### config.mk
export PLATFORM = ihp-sg13g2
export DESIGN_NAME = sad_search_ctrl_flat
export DESIGN_NICKNAME = d
export VERILOG_FILES = /design/src/rtl/sad_search_if.sv /design/src/rtl/sad_search_ctrl.sv /design/src/flat_wrapper.sv
export SDC_FILE = /design/constraint.sdc
export NUM_CORES = 1
export LEC_CHECK = 0
export ABC_AREA = 1
export ABC_CLOCK_PERIOD_IN_PS = 2600
export CAP_MARGIN = 10
export CORE_MARGIN = 30
export CORE_UTILIZATION = 55
export DETAILED_ROUTE_END_ITERATION = 10
export DONT_BUFFER_PORTS = 1
export GPL_ROUTABILITY_DRIVEN = 0
export PLACE_DENSITY = 0.73
export SETUP_SLACK_MARGIN = 0.1
export SKIP_CTS_REPAIR_TIMING = 1
export SLEW_MARGIN = 20
export SYNTH_ARGS = -nofsm -noshare
export SYNTH_HDL_FRONTEND = slang
export SYNTH_SLANG_ARGS = --single-unit
### constraint.sdc
create_clock -name clk -period 2.6 [get_ports clk]
set_input_delay 0.65 -clock clk [delete_from_list [all_inputs] [get_ports clk]]
set_output_delay 0.65 -clock clk [all_outputs]
set_load 0.05 [all_outputs]
### src/rtl/sad_search_if.sv
// Handshake bundle between the SAD search controller, the motion-search top
// level (go/done/best) and the SAD datapath control pins.
interface sad_search_if #(
  parameter int NUM_CAND = 8,
  parameter int BLK_SIZE = 16,
  parameter int SAD_W    = 16
);
  localparam int ADDR_W = $clog2(BLK_SIZE);
  localparam int CAND_W = (NUM_CAND > 1) ? $clog2(NUM_CAND) : 1;

  logic              go;
  logic [SAD_W-1:0]  sad_in;
  logic              AB_rd;
  logic [ADDR_W-1:0] addr_i;
  logic [CAND_W-1:0] cand_idx;
  logic              sum_clr;
  logic              sum_ld;
  logic              sad_reg_ld;
  logic              busy;
  logic              done;
  logic [SAD_W-1:0]  best_sad;
  logic [CAND_W-1:0] best_idx;

  // Controller side
  modport master (
    input  go, sad_in,
    output AB_rd, addr_i, cand_idx, sum_clr, sum_ld, sad_reg_ld,
           busy, done, best_sad, best_idx
  );

  // Top-level / datapath side
  modport slave (
    output go, sad_in,
    input  AB_rd, addr_i, cand_idx, sum_clr, sum_ld, sad_reg_ld,
           busy, done, best_sad, best_idx
  );
endinterface

### src/rtl/sad_search_ctrl.sv
// Multi-candidate SAD search sequencer: for each candidate clears the
// accumulator, streams BLK_SIZE reads, drains the datapath pipe, loads the
// SAD register and keeps the strict minimum (earliest index wins ties).
module sad_search_ctrl #(
  parameter int NUM_CAND = 8,
  parameter int BLK_SIZE = 16,
  parameter int SAD_W    = 16,
  parameter int PIPE_LAT = 2
) (
  input  logic          clk,
  input  logic          rst,
  sad_search_if.master  bus
);
  localparam int ADDR_W = $clog2(BLK_SIZE);
  localparam int CAND_W = (NUM_CAND > 1) ? $clog2(NUM_CAND) : 1;
  localparam int DRN_W  = (PIPE_LAT > 1) ? $clog2(PIPE_LAT) : 1;

  localparam logic [ADDR_W-1:0] ADDR_LAST = ADDR_W'(BLK_SIZE - 1);
  localparam logic [CAND_W-1:0] CAND_LAST = CAND_W'(NUM_CAND - 1);
  localparam logic [DRN_W-1:0]  DRN_INIT  = (PIPE_LAT > 0) ? DRN_W'(PIPE_LAT - 1) : '0;

  typedef enum logic [2:0] {
    IDLE, CLR, READ, DRAIN, CAPTURE, CMP, DONE
  } state_t;

  state_t            state_q, state_d;
  logic [ADDR_W-1:0] addr_q, addr_d;
  logic [CAND_W-1:0] cand_q, cand_d;
  logic [DRN_W-1:0]  drn_q, drn_d;
  logic [SAD_W-1:0]  best_sad_q, best_sad_d;
  logic [CAND_W-1:0] best_idx_q, best_idx_d;
  logic              ab_rd;

  // Next-state, counters and best tracking
  always_comb begin
    // NOTE: every variable gets a default first so no path leaves it unassigned (no latch).
    state_d    = state_q;
    addr_d     = addr_q;
    cand_d     = cand_q;
    drn_d      = drn_q;
    best_sad_d = best_sad_q;
    best_idx_d = best_idx_q;
    unique case (state_q)
      IDLE: begin
        if (bus.go) begin
          state_d    = CLR;
          cand_d     = '0;
          best_sad_d = '1;
          best_idx_d = '0;
        end
      end
      CLR: begin
        addr_d  = '0;
        state_d = READ;
      end
      READ: begin
        if (addr_q == ADDR_LAST) begin
          addr_d  = '0;
          drn_d   = DRN_INIT;
          state_d = (PIPE_LAT == 0) ? CAPTURE : DRAIN;
        end else begin
          addr_d = addr_q + 1'b1;
        end
      end
      DRAIN: begin
        if (drn_q == '0) state_d = CAPTURE;
        else             drn_d   = drn_q - 1'b1;
      end
      CAPTURE: state_d = CMP;
      CMP: begin
        // Strict compare: ties keep the earlier candidate
        if (bus.sad_in < best_sad_q) begin
          best_sad_d = bus.sad_in;
          best_idx_d = cand_q;
        end
        if (cand_q == CAND_LAST) begin
          state_d = DONE;
        end else begin
          cand_d  = cand_q + 1'b1;
          state_d = CLR;
        end
      end
      DONE:    state_d = IDLE;
      default: state_d = IDLE;
    endcase
  end

  // State and counter registers with synchronous active-low reset
  always_ff @(posedge clk) begin
    // NOTE: sequential state uses non-blocking assignments so all flops update together.
    if (!rst) begin
      state_q    <= IDLE;
      addr_q     <= '0;
      cand_q     <= '0;
      drn_q      <= '0;
      best_sad_q <= '0;
      best_idx_q <= '0;
    end else begin
      state_q    <= state_d;
      addr_q     <= addr_d;
      cand_q     <= cand_d;
      drn_q      <= drn_d;
      best_sad_q <= best_sad_d;
      best_idx_q <= best_idx_d;
    end
  end

  // Strobes decode from registered state only
  assign ab_rd          = (state_q == READ);
  assign bus.AB_rd      = ab_rd;
  assign bus.addr_i     = addr_q;
  assign bus.cand_idx   = cand_q;
  assign bus.sum_clr    = (state_q == CLR);
  assign bus.sad_reg_ld = (state_q == CAPTURE);
  assign bus.busy       = (state_q == CLR) || (state_q == READ) || (state_q == DRAIN) ||
                          (state_q == CAPTURE) || (state_q == CMP);
  assign bus.done       = (state_q == DONE);
  assign bus.best_sad   = best_sad_q;
  assign bus.best_idx   = best_idx_q;

  // sum_ld is AB_rd delayed by the datapath latency, independent of state
  if (PIPE_LAT == 0) begin : g_no_pipe
    assign bus.sum_ld = ab_rd;
  end else begin : g_pipe
    logic [PIPE_LAT-1:0] pipe_q, pipe_d;

    // Shift AB_rd into the delay line
    always_comb begin
      pipe_d[0] = ab_rd;
      for (int i = 1; i < PIPE_LAT; i++) pipe_d[i] = pipe_q[i-1];
    end

    // Delay line register, cleared by reset so an abort leaves no stray sum_ld
    always_ff @(posedge clk) begin
      if (!rst) pipe_q <= '0;
      else      pipe_q <= pipe_d;
    end

    assign bus.sum_ld = pipe_q[PIPE_LAT-1];
  end
endmodule

### src/flat_wrapper.sv
// flat-port wrapper written by rule: the top's interface ports become plain ports
module sad_search_ctrl_flat 
#(
  parameter int NUM_CAND = 8,
  parameter int BLK_SIZE = 16,
  parameter int SAD_W    = 16,
  parameter int PIPE_LAT = 2
)
  (clk, rst, bus_go, bus_sad_in, bus_AB_rd, bus_addr_i, bus_cand_idx, bus_sum_clr, bus_sum_ld, bus_sad_reg_ld, bus_busy, bus_done, bus_best_sad, bus_best_idx);
  sad_search_if #(.NUM_CAND(NUM_CAND), .BLK_SIZE(BLK_SIZE), .SAD_W(SAD_W)) bus_i ();
  input  logic clk;
  input  logic rst;
  input wire logic [$bits(bus_i.go)-1:0] bus_go;
  input wire logic [$bits(bus_i.sad_in)-1:0] bus_sad_in;
  output wire logic [$bits(bus_i.AB_rd)-1:0] bus_AB_rd;
  output wire logic [$bits(bus_i.addr_i)-1:0] bus_addr_i;
  output wire logic [$bits(bus_i.cand_idx)-1:0] bus_cand_idx;
  output wire logic [$bits(bus_i.sum_clr)-1:0] bus_sum_clr;
  output wire logic [$bits(bus_i.sum_ld)-1:0] bus_sum_ld;
  output wire logic [$bits(bus_i.sad_reg_ld)-1:0] bus_sad_reg_ld;
  output wire logic [$bits(bus_i.busy)-1:0] bus_busy;
  output wire logic [$bits(bus_i.done)-1:0] bus_done;
  output wire logic [$bits(bus_i.best_sad)-1:0] bus_best_sad;
  output wire logic [$bits(bus_i.best_idx)-1:0] bus_best_idx;
  assign bus_i.go = bus_go;
  assign bus_i.sad_in = bus_sad_in;
  assign bus_AB_rd = bus_i.AB_rd;
  assign bus_addr_i = bus_i.addr_i;
  assign bus_cand_idx = bus_i.cand_idx;
  assign bus_sum_clr = bus_i.sum_clr;
  assign bus_sum_ld = bus_i.sum_ld;
  assign bus_sad_reg_ld = bus_i.sad_reg_ld;
  assign bus_busy = bus_i.busy;
  assign bus_done = bus_i.done;
  assign bus_best_sad = bus_i.best_sad;
  assign bus_best_idx = bus_i.best_idx;
  sad_search_ctrl #(.NUM_CAND(NUM_CAND), .BLK_SIZE(BLK_SIZE), .SAD_W(SAD_W), .PIPE_LAT(PIPE_LAT)) u_core (.clk(clk), .rst(rst), .bus(bus_i));
endmodule
==> results_dict.tcl, run 1 <==
set metrics [dict create \
    outcome "finished, final reports clean" \
    dp_cells 263 \
    final_cell_mix "38 x nor2_1, 32 x dfrbpq_1, 32 x tiehi, 27 x nand2_1, 26 x inv_1" \
    grt_usage 0.0470 \
    ant_nets 0 \
    synth_area_leader_cell "dfrbpq_1" \
    power.leakage_nw 146 \
    synth_top_cell_area_share 0.472 \
    reg2reg_setup_slack_ns 0.86 \
    layout_commonest_cell "nor2_1" \
    period_minus_slack_ns 1.92 \
    ys_top_cells_by_area "dfrbpq_1 47%, nor2_1 8.3%, o21ai_1 6.3%, nand2_1 5.9%, inv_1 4.3%" \
    areaGrowthSynthToFinish_pct 9.02 \
    path_class "flip-flop to output port" \
    hold_depth 2 \
    initial_core_util 0.568 \
    tap_cells 0 \
    arrival_ns 1.27 \
    cts_sinks 32 \
    finalHoldViolCount 0 \
    rr_startpoint "u_core.bus.best_sad[2]" \
    final_core_util 0.620 \
    final_cells 272 \
    syn_inst 233 \
    drv_slew 0 \
    crit_end "bus_busy" \
    num_vias 1489 \
    max_freq_mhz 522 \
    drive_gt1_frac 0.129 \
    finalCritPeriodShare 0.737 \
    syn_area_sq_um 3320 \
    ys_seq_area_frac 0.472 \
    drt_iter0_markers 75 \
    ys_seq_elements 32 \
    multi_input_area_sq_um 1480 \
    grt_pass1_vias 1497 \
    die_area_sq_um 19000 \
    tns_ns 0 \
    crit_required_ns 1.95 \
    place.port_buffers 0 \
    antenna_found_initial 0 \
    grt_overflow 0 \
    rsz0062_at_grt "false" \
    synth-main-ff-cell "dfrbpq_1" \
    fp.dieW_microns 138 \
    wl_metal3_microns 2690 \
    syn_area_per_cell_sq_um 14.3 \
    p_per_area_nw_per_um2 438 \
    tightest_slew_ns 0.486 \
    io_pins 51 \
    setup_viol_count_final 0 \
    rows 20 \
    hold_path_class "flip-flop to flip-flop" \
    vdd_drop_max_mv 2.45 \
    fill_cells 343 \
    rr_endpoint "u_core.bus.best_idx[0]" \
    core_area_sq_um 5840 \
    clock_latency_ns 0.22 \
    cp-startpoint "u_core.state_q[0]" \
    ff2ff_path_depth 16 \
    endpoint_kind "output port" \
    antenna_cells_inserted 0 \
    wirelength_microns 6310 \
    cts_tree "done" \
    drt-wirelength-per-cell_microns 23.2 \
    ys_warn_count 1 \
    crit_path_start_kind "flip-flop" \
    cts_htree_levels 3 \
    route.metal4.wl_microns 86 \
    drc 0 \
    worstPathMaxFanout 6 \
    regArea_sq_um 1570 \
    avgViaCountPerCell 5.47 \
    clockBufferDepth 2 \
    grt_start_max_net_pins 25 \
    wl_metal2_microns 3540 \
    relSlewSlack 0.806 \
    synth_cell_type_count 27 \
    finClkSkew_ns 0.00653 \
    cts_inserted_buffers 9 \
    num-nets-final 293 \
    cts.root.buffer_cell "buf_4" \
    clk_pin_slew_ns 0.04 \
    fanout_violations 0 \
    drv_cap 0 \
    dpl.hpwl_microns 5100 \
    fp.dieH_microns 138 \
    grt_first_pass_wirelength_microns 9810 \
    fin_hold_ws_ns 0.258 \
    firstDrtPassIters 4 \
]
[logic make-up (layout without fill, tap and decap cells)]
logic type / after synthesis / in the layout / share of synthesized area
compound gates: 43 / 43 / 0.124
xor+xnor: 2 / 2 / 0.00874
buf+inv: 36 / 44 / 0.0803
other cells: 1 / 32 / 0.00219
simple gates: 119 / 119 / 0.313
flops: 32 / 32 / 0.472
[synth_stat cells, types with 2 or more instances]
cell type	n
a21oi_1	13
a221oi_1	2
a22oi_1	4
buf_1	3
buf_8	3
dfrbpq_1	32
inv_1	26
inv_2	3
nand2_1	27
nand2_2	6
nand2b_1	6
nand3_1	10
nor2_1	38
nor2_2	12
nor2b_1	7
nor3_1	6
nor4_2	2
o21ai_1	23
xor2_1	2
[metal layers]
metal   share of wire  track usage  vias up
Metal1              -            -      824
Metal2           0.56        0.119      651
Metal3           0.43       0.0743       14
Metal4          0.014            0        0
Metal5              0            0        -
[state kept, by name (all words and copies together), names as in the netlist]
name and flops:
u_core.bus.addr_i 4, u_core.bus.best_idx 3, u_core.bus.best_sad 16, u_core.bus.cand_idx 3, u_core.drn_q 1, u_core.g_pipe.pipe_q 2, u_core.state_q 3
[how the worst min path moves through the flow]
stage | start | endpoint
after global routing | u_core.g_pipe.pipe_q[0] | u_core.g_pipe.pipe_q[1]
after CTS | u_core.g_pipe.pipe_q[0] | u_core.g_pipe.pipe_q[1]
final | u_core.g_pipe.pipe_q[0] | u_core.g_pipe.pipe_q[1]
after global placement | u_core.g_pipe.pipe_q[0] | u_core.g_pipe.pipe_q[1]
after floorplan | u_core.g_pipe.pipe_q[0] | u_core.g_pipe.pipe_q[1]
after detailed placement | u_core.g_pipe.pipe_q[0] | u_core.g_pipe.pipe_q[1]
[critical path, stage by stage, from the launching register on]
cell and delay (ns):
dfrbpq_1 0.24, nor2_1 0.07, nand2_1 0.04, inv_1 0.16
a21oi_1 0.13, nand3_1 0.40
[per-stage QoR]
step                      total power [mW]  instance area [sq um]  worst slack, ns
after floorplan                       1.29                   3550            0.946
after CTS                             1.60                   3620            0.653
final                                 1.58                   3620            0.684
after global placement                1.35                   3490            0.632
after global routing                  1.67                   3620            0.582
after detailed placement              1.36                   3490            0.614
[cell type report]
cell class	count	share of cell area
Clock buffer	9	0.0361
Timing Repair Buffer	5	0.0100
Inverter	30	0.0481
Multi-Input combinational cell	164	0.409
Tie cell	32	0.0642
Sequential cell	32	0.433
[power breakdown]
group          internal (mW)  switching (mW)  total [mW]
sequential             0.809           0.213        1.02
clock                  0.126           0.114       0.240
combinational          0.116           0.207       0.323
total                   1.05           0.533        1.58
Note: power is estimated with default switching activity, not from simulation.
==> run 2: changes to the inputs <==
ABC_AREA = 0   (was 1)
ABC_CLOCK_PERIOD_IN_PS = 1650   (was 2600)
PLACE_DENSITY = 0.75   (was 0.73)
clock period = 1.65 ns   (was 2.6 ns; I/O delays follow)
==> results_dict.tcl, run 2 <==
set metrics [dict create \
    outcome "finished, final reports clean" \
    drc 0 \
    initial_core_util 0.574 \
    grt_pass1_vias 1705 \
    p_total_mw 1.89 \
    io_pins 51 \
    drt-wirelength-per-cell_microns 23.3 \
    synth_cell_type_count 27 \
    endpoint_kind "output port" \
    hold_depth 1 \
    syn_area_sq_um 3720 \
    cp_slowest_stage_delay_ns 0.23 \
    cts_htree_levels 3 \
    rows 21 \
    design_area_sq_um 4130 \
    clk_pin_slew_ns 0.04 \
    ys_seq_elements 32 \
    num-nets-final 328 \
    cts_tree "done" \
    cts_inserted_buffers 9 \
    fin_hold_ws_ns 0.261 \
    areaGrowthSynthToFinish_pct 10.9 \
    reg2reg_setup_slack_ns 0.27 \
    place.port_buffers 0 \
    vdd_drop_max_mv 5.18 \
    drive_gt1_frac 0.0651 \
    fanout_violations 0 \
    ys_warn_count 1 \
    grt_usage 0.0503 \
    drv_cap 0 \
    setup_viol_count_final 0 \
    holdPathEnd "u_core.g_pipe.pipe_q[1]" \
    worstPathMaxFanout 7 \
    fp.dieH_microns 142 \
    tap_cells 0 \
    slowest_stage "buf_1" \
    finalHoldViolCount 0 \
    hold_path_class "flip-flop to flip-flop" \
    period_minus_slack_ns 1.46 \
    rr_endpoint "u_core.bus.best_sad[10]" \
    cts_sinks 32 \
    p_per_area_nw_per_um2 458 \
    tightest_slew_ns 0.335 \
    dpl.hpwl_microns 5770 \
    crit_required_ns 1.24 \
    power.leakage_nw 158 \
    final_cell_mix "32 x dfrbpq_1, 32 x tiehi, 31 x o21ai_1, 30 x and2_1, 29 x inv_1" \
    crit_path_start_kind "flip-flop" \
    avgViaCountPerCell 5.39 \
    grt_first_pass_wirelength_microns 11100 \
    grt_start_max_net_pins 51 \
    path_cells "buf_1 > inv_1 > nor3_1 > buf_1" \
    wirelength_microns 7160 \
    crit_path_frequent_cell "buf_1" \
    firstDrtPassIters 4 \
    ys_top_cells_by_area "dfrbpq_1 42%, o21ai_1 7.6%, and2_1 7.3%, mux2_1 5.4%, mux2_2 4.8%" \
    placed_area_sq_um 4000 \
    die_area_sq_um 20200 \
    tns_ns 0 \
    antenna_cells_inserted 0 \
    clock_latency_ns 0.22 \
    yosysMostFrequentCell "dfrbpq_1" \
    antenna_found_initial 0 \
    drv_slew 0 \
    syn_area_per_cell_sq_um 14.8 \
    largest_reg_flops 16 \
    synth_area_leader_cell "dfrbpq_1" \
    finClkSkew_ns 0.00430 \
    ff2ff_path_depth 7 \
    final_core_util 0.637 \
    grt_overflow 0 \
    arrival_ns 1.04 \
    path_class "flip-flop to output port" \
    fp.dieW_microns 142 \
    cts.root.buffer_cell "buf_4" \
    min_from "u_core.g_pipe.pipe_q[0]" \
    crit_family "buffers and inverters" \
    drt_iter0_markers 93 \
    ys_seq_area_frac 0.421 \
    rsz0062_at_grt "false" \
    syn_inst 252 \
    synth-main-ff-cell "dfrbpq_1" \
    synth_common_cells "32 x dfrbpq_1, 31 x o21ai_1, 30 x and2_1" \
    rr_startpoint "u_core.bus.best_sad[14]" \
    synth_top_cell_area_share 0.421 \
    num_vias 1655 \
    relSlewSlack 0.867 \
    max_freq_mhz 687 \
    finalCritPeriodShare 0.882 \
    cp.buffers_inverters 3 \
    clockBufferDepth 2 \
    core_area_sq_um 6480 \
    ant_nets 0 \
]
==> run 2: cell count changes after synthesis, moves of 4 or more <==
cell / delta
and2_1: +30
nor2_1: -21
nand2_1: -16
nor2_2: -12
mux2_1: +11
mux2_2: +9
nor2b_1: +8
o21ai_1: +8
nand2b_1: +7
a21oi_1: -6
buf_1: +6
nand2_2: -6
nand3_1: -4
==> run 2: worst reg2reg max path, stage by stage (launching register included) <==
cell      delay [ns]
dfrbpq_1        0.19
xor2_1          0.12
nor4_2          0.13
nand4_1         0.12
nand3b_1        0.12
o21ai_1         0.16
buf_1           0.22
mux2_1          0.21
==> run 2: logic make-up (layout without fill, tap and decap cells) <==
| kind of cell | after synthesis | in the layout | synth area share |
|---|---|---|---|
| buffers and inverters | 43 | 67 | 0.0859 |
| muxes | 20 | 20 | 0.102 |
| xor gates and xnor gates | 3 | 3 | 0.0117 |
| other | 1 | 32 | 0.00195 |
| DFF | 32 | 32 | 0.421 |
| and+or+nand+nor | 104 | 104 | 0.247 |
| AOI/OAI and AO/OA | 49 | 49 | 0.130 |
==> run 2: worst max path at each step <==
| stage | startpoint | endpoint | slack, ns | cells past startpoint |
|---|---|---|---|---|
| after floorplan | bus_sad_in[12] | u_core.bus.best_sad[10] | 0.19 | 8 |
| after CTS | u_core.state_q[2] | bus_sad_reg_ld | 0.17 | 4 |
| after global placement | bus_sad_in[14] | u_core.bus.best_sad[9] | 0.10 | 7 |
| after detailed placement | bus_sad_in[14] | u_core.bus.best_sad[10] | 0.05 | 7 |
| after global routing | u_core.state_q[2] | bus_sad_reg_ld | 0.11 | 4 |
| final | u_core.state_q[2] | bus_sad_reg_ld | 0.19 | 4 |
==> run 2: area by class of cell <==
| type | count | area (sq um) |
|---|---|---|
| inverter | 29 | 158 |
| tie | 32 | 232 |
| multi-input combinational | 176 | 1830 |
| clock buffer | 9 | 131 |
| sequential | 32 | 1570 |
| timing repair buffer | 29 | 212 |
| fill | 376 | 2350 |
==> run 2: layer usage <==
metal | GRT usage | vias up | routed length, microns
Metal2 | 0.125 | 698 | 3880
Metal1 | - | 936 | -
Metal4 | 0 | 0 | 95
Metal3 | 0.0813 | 21 | 3190
Metal5 | 0 | - | 0
==> run 2: metrics by stage <==
stage	instances	setup slack (ns)
finish	307	0.195
detailed placement	298	0.0450
floorplan	283	0.189
global placement	298	0.101
CTS	307	0.169
global route	307	0.106
==> run 2: where the power goes <==
group | total [mW] | switching, mW | internal (mW)
clock network | 0.373 | 0.174 | 0.199
registers | 1.16 | 0.0379 | 1.12
logic | 0.353 | 0.234 | 0.120
total | 1.89 | 0.445 | 1.44
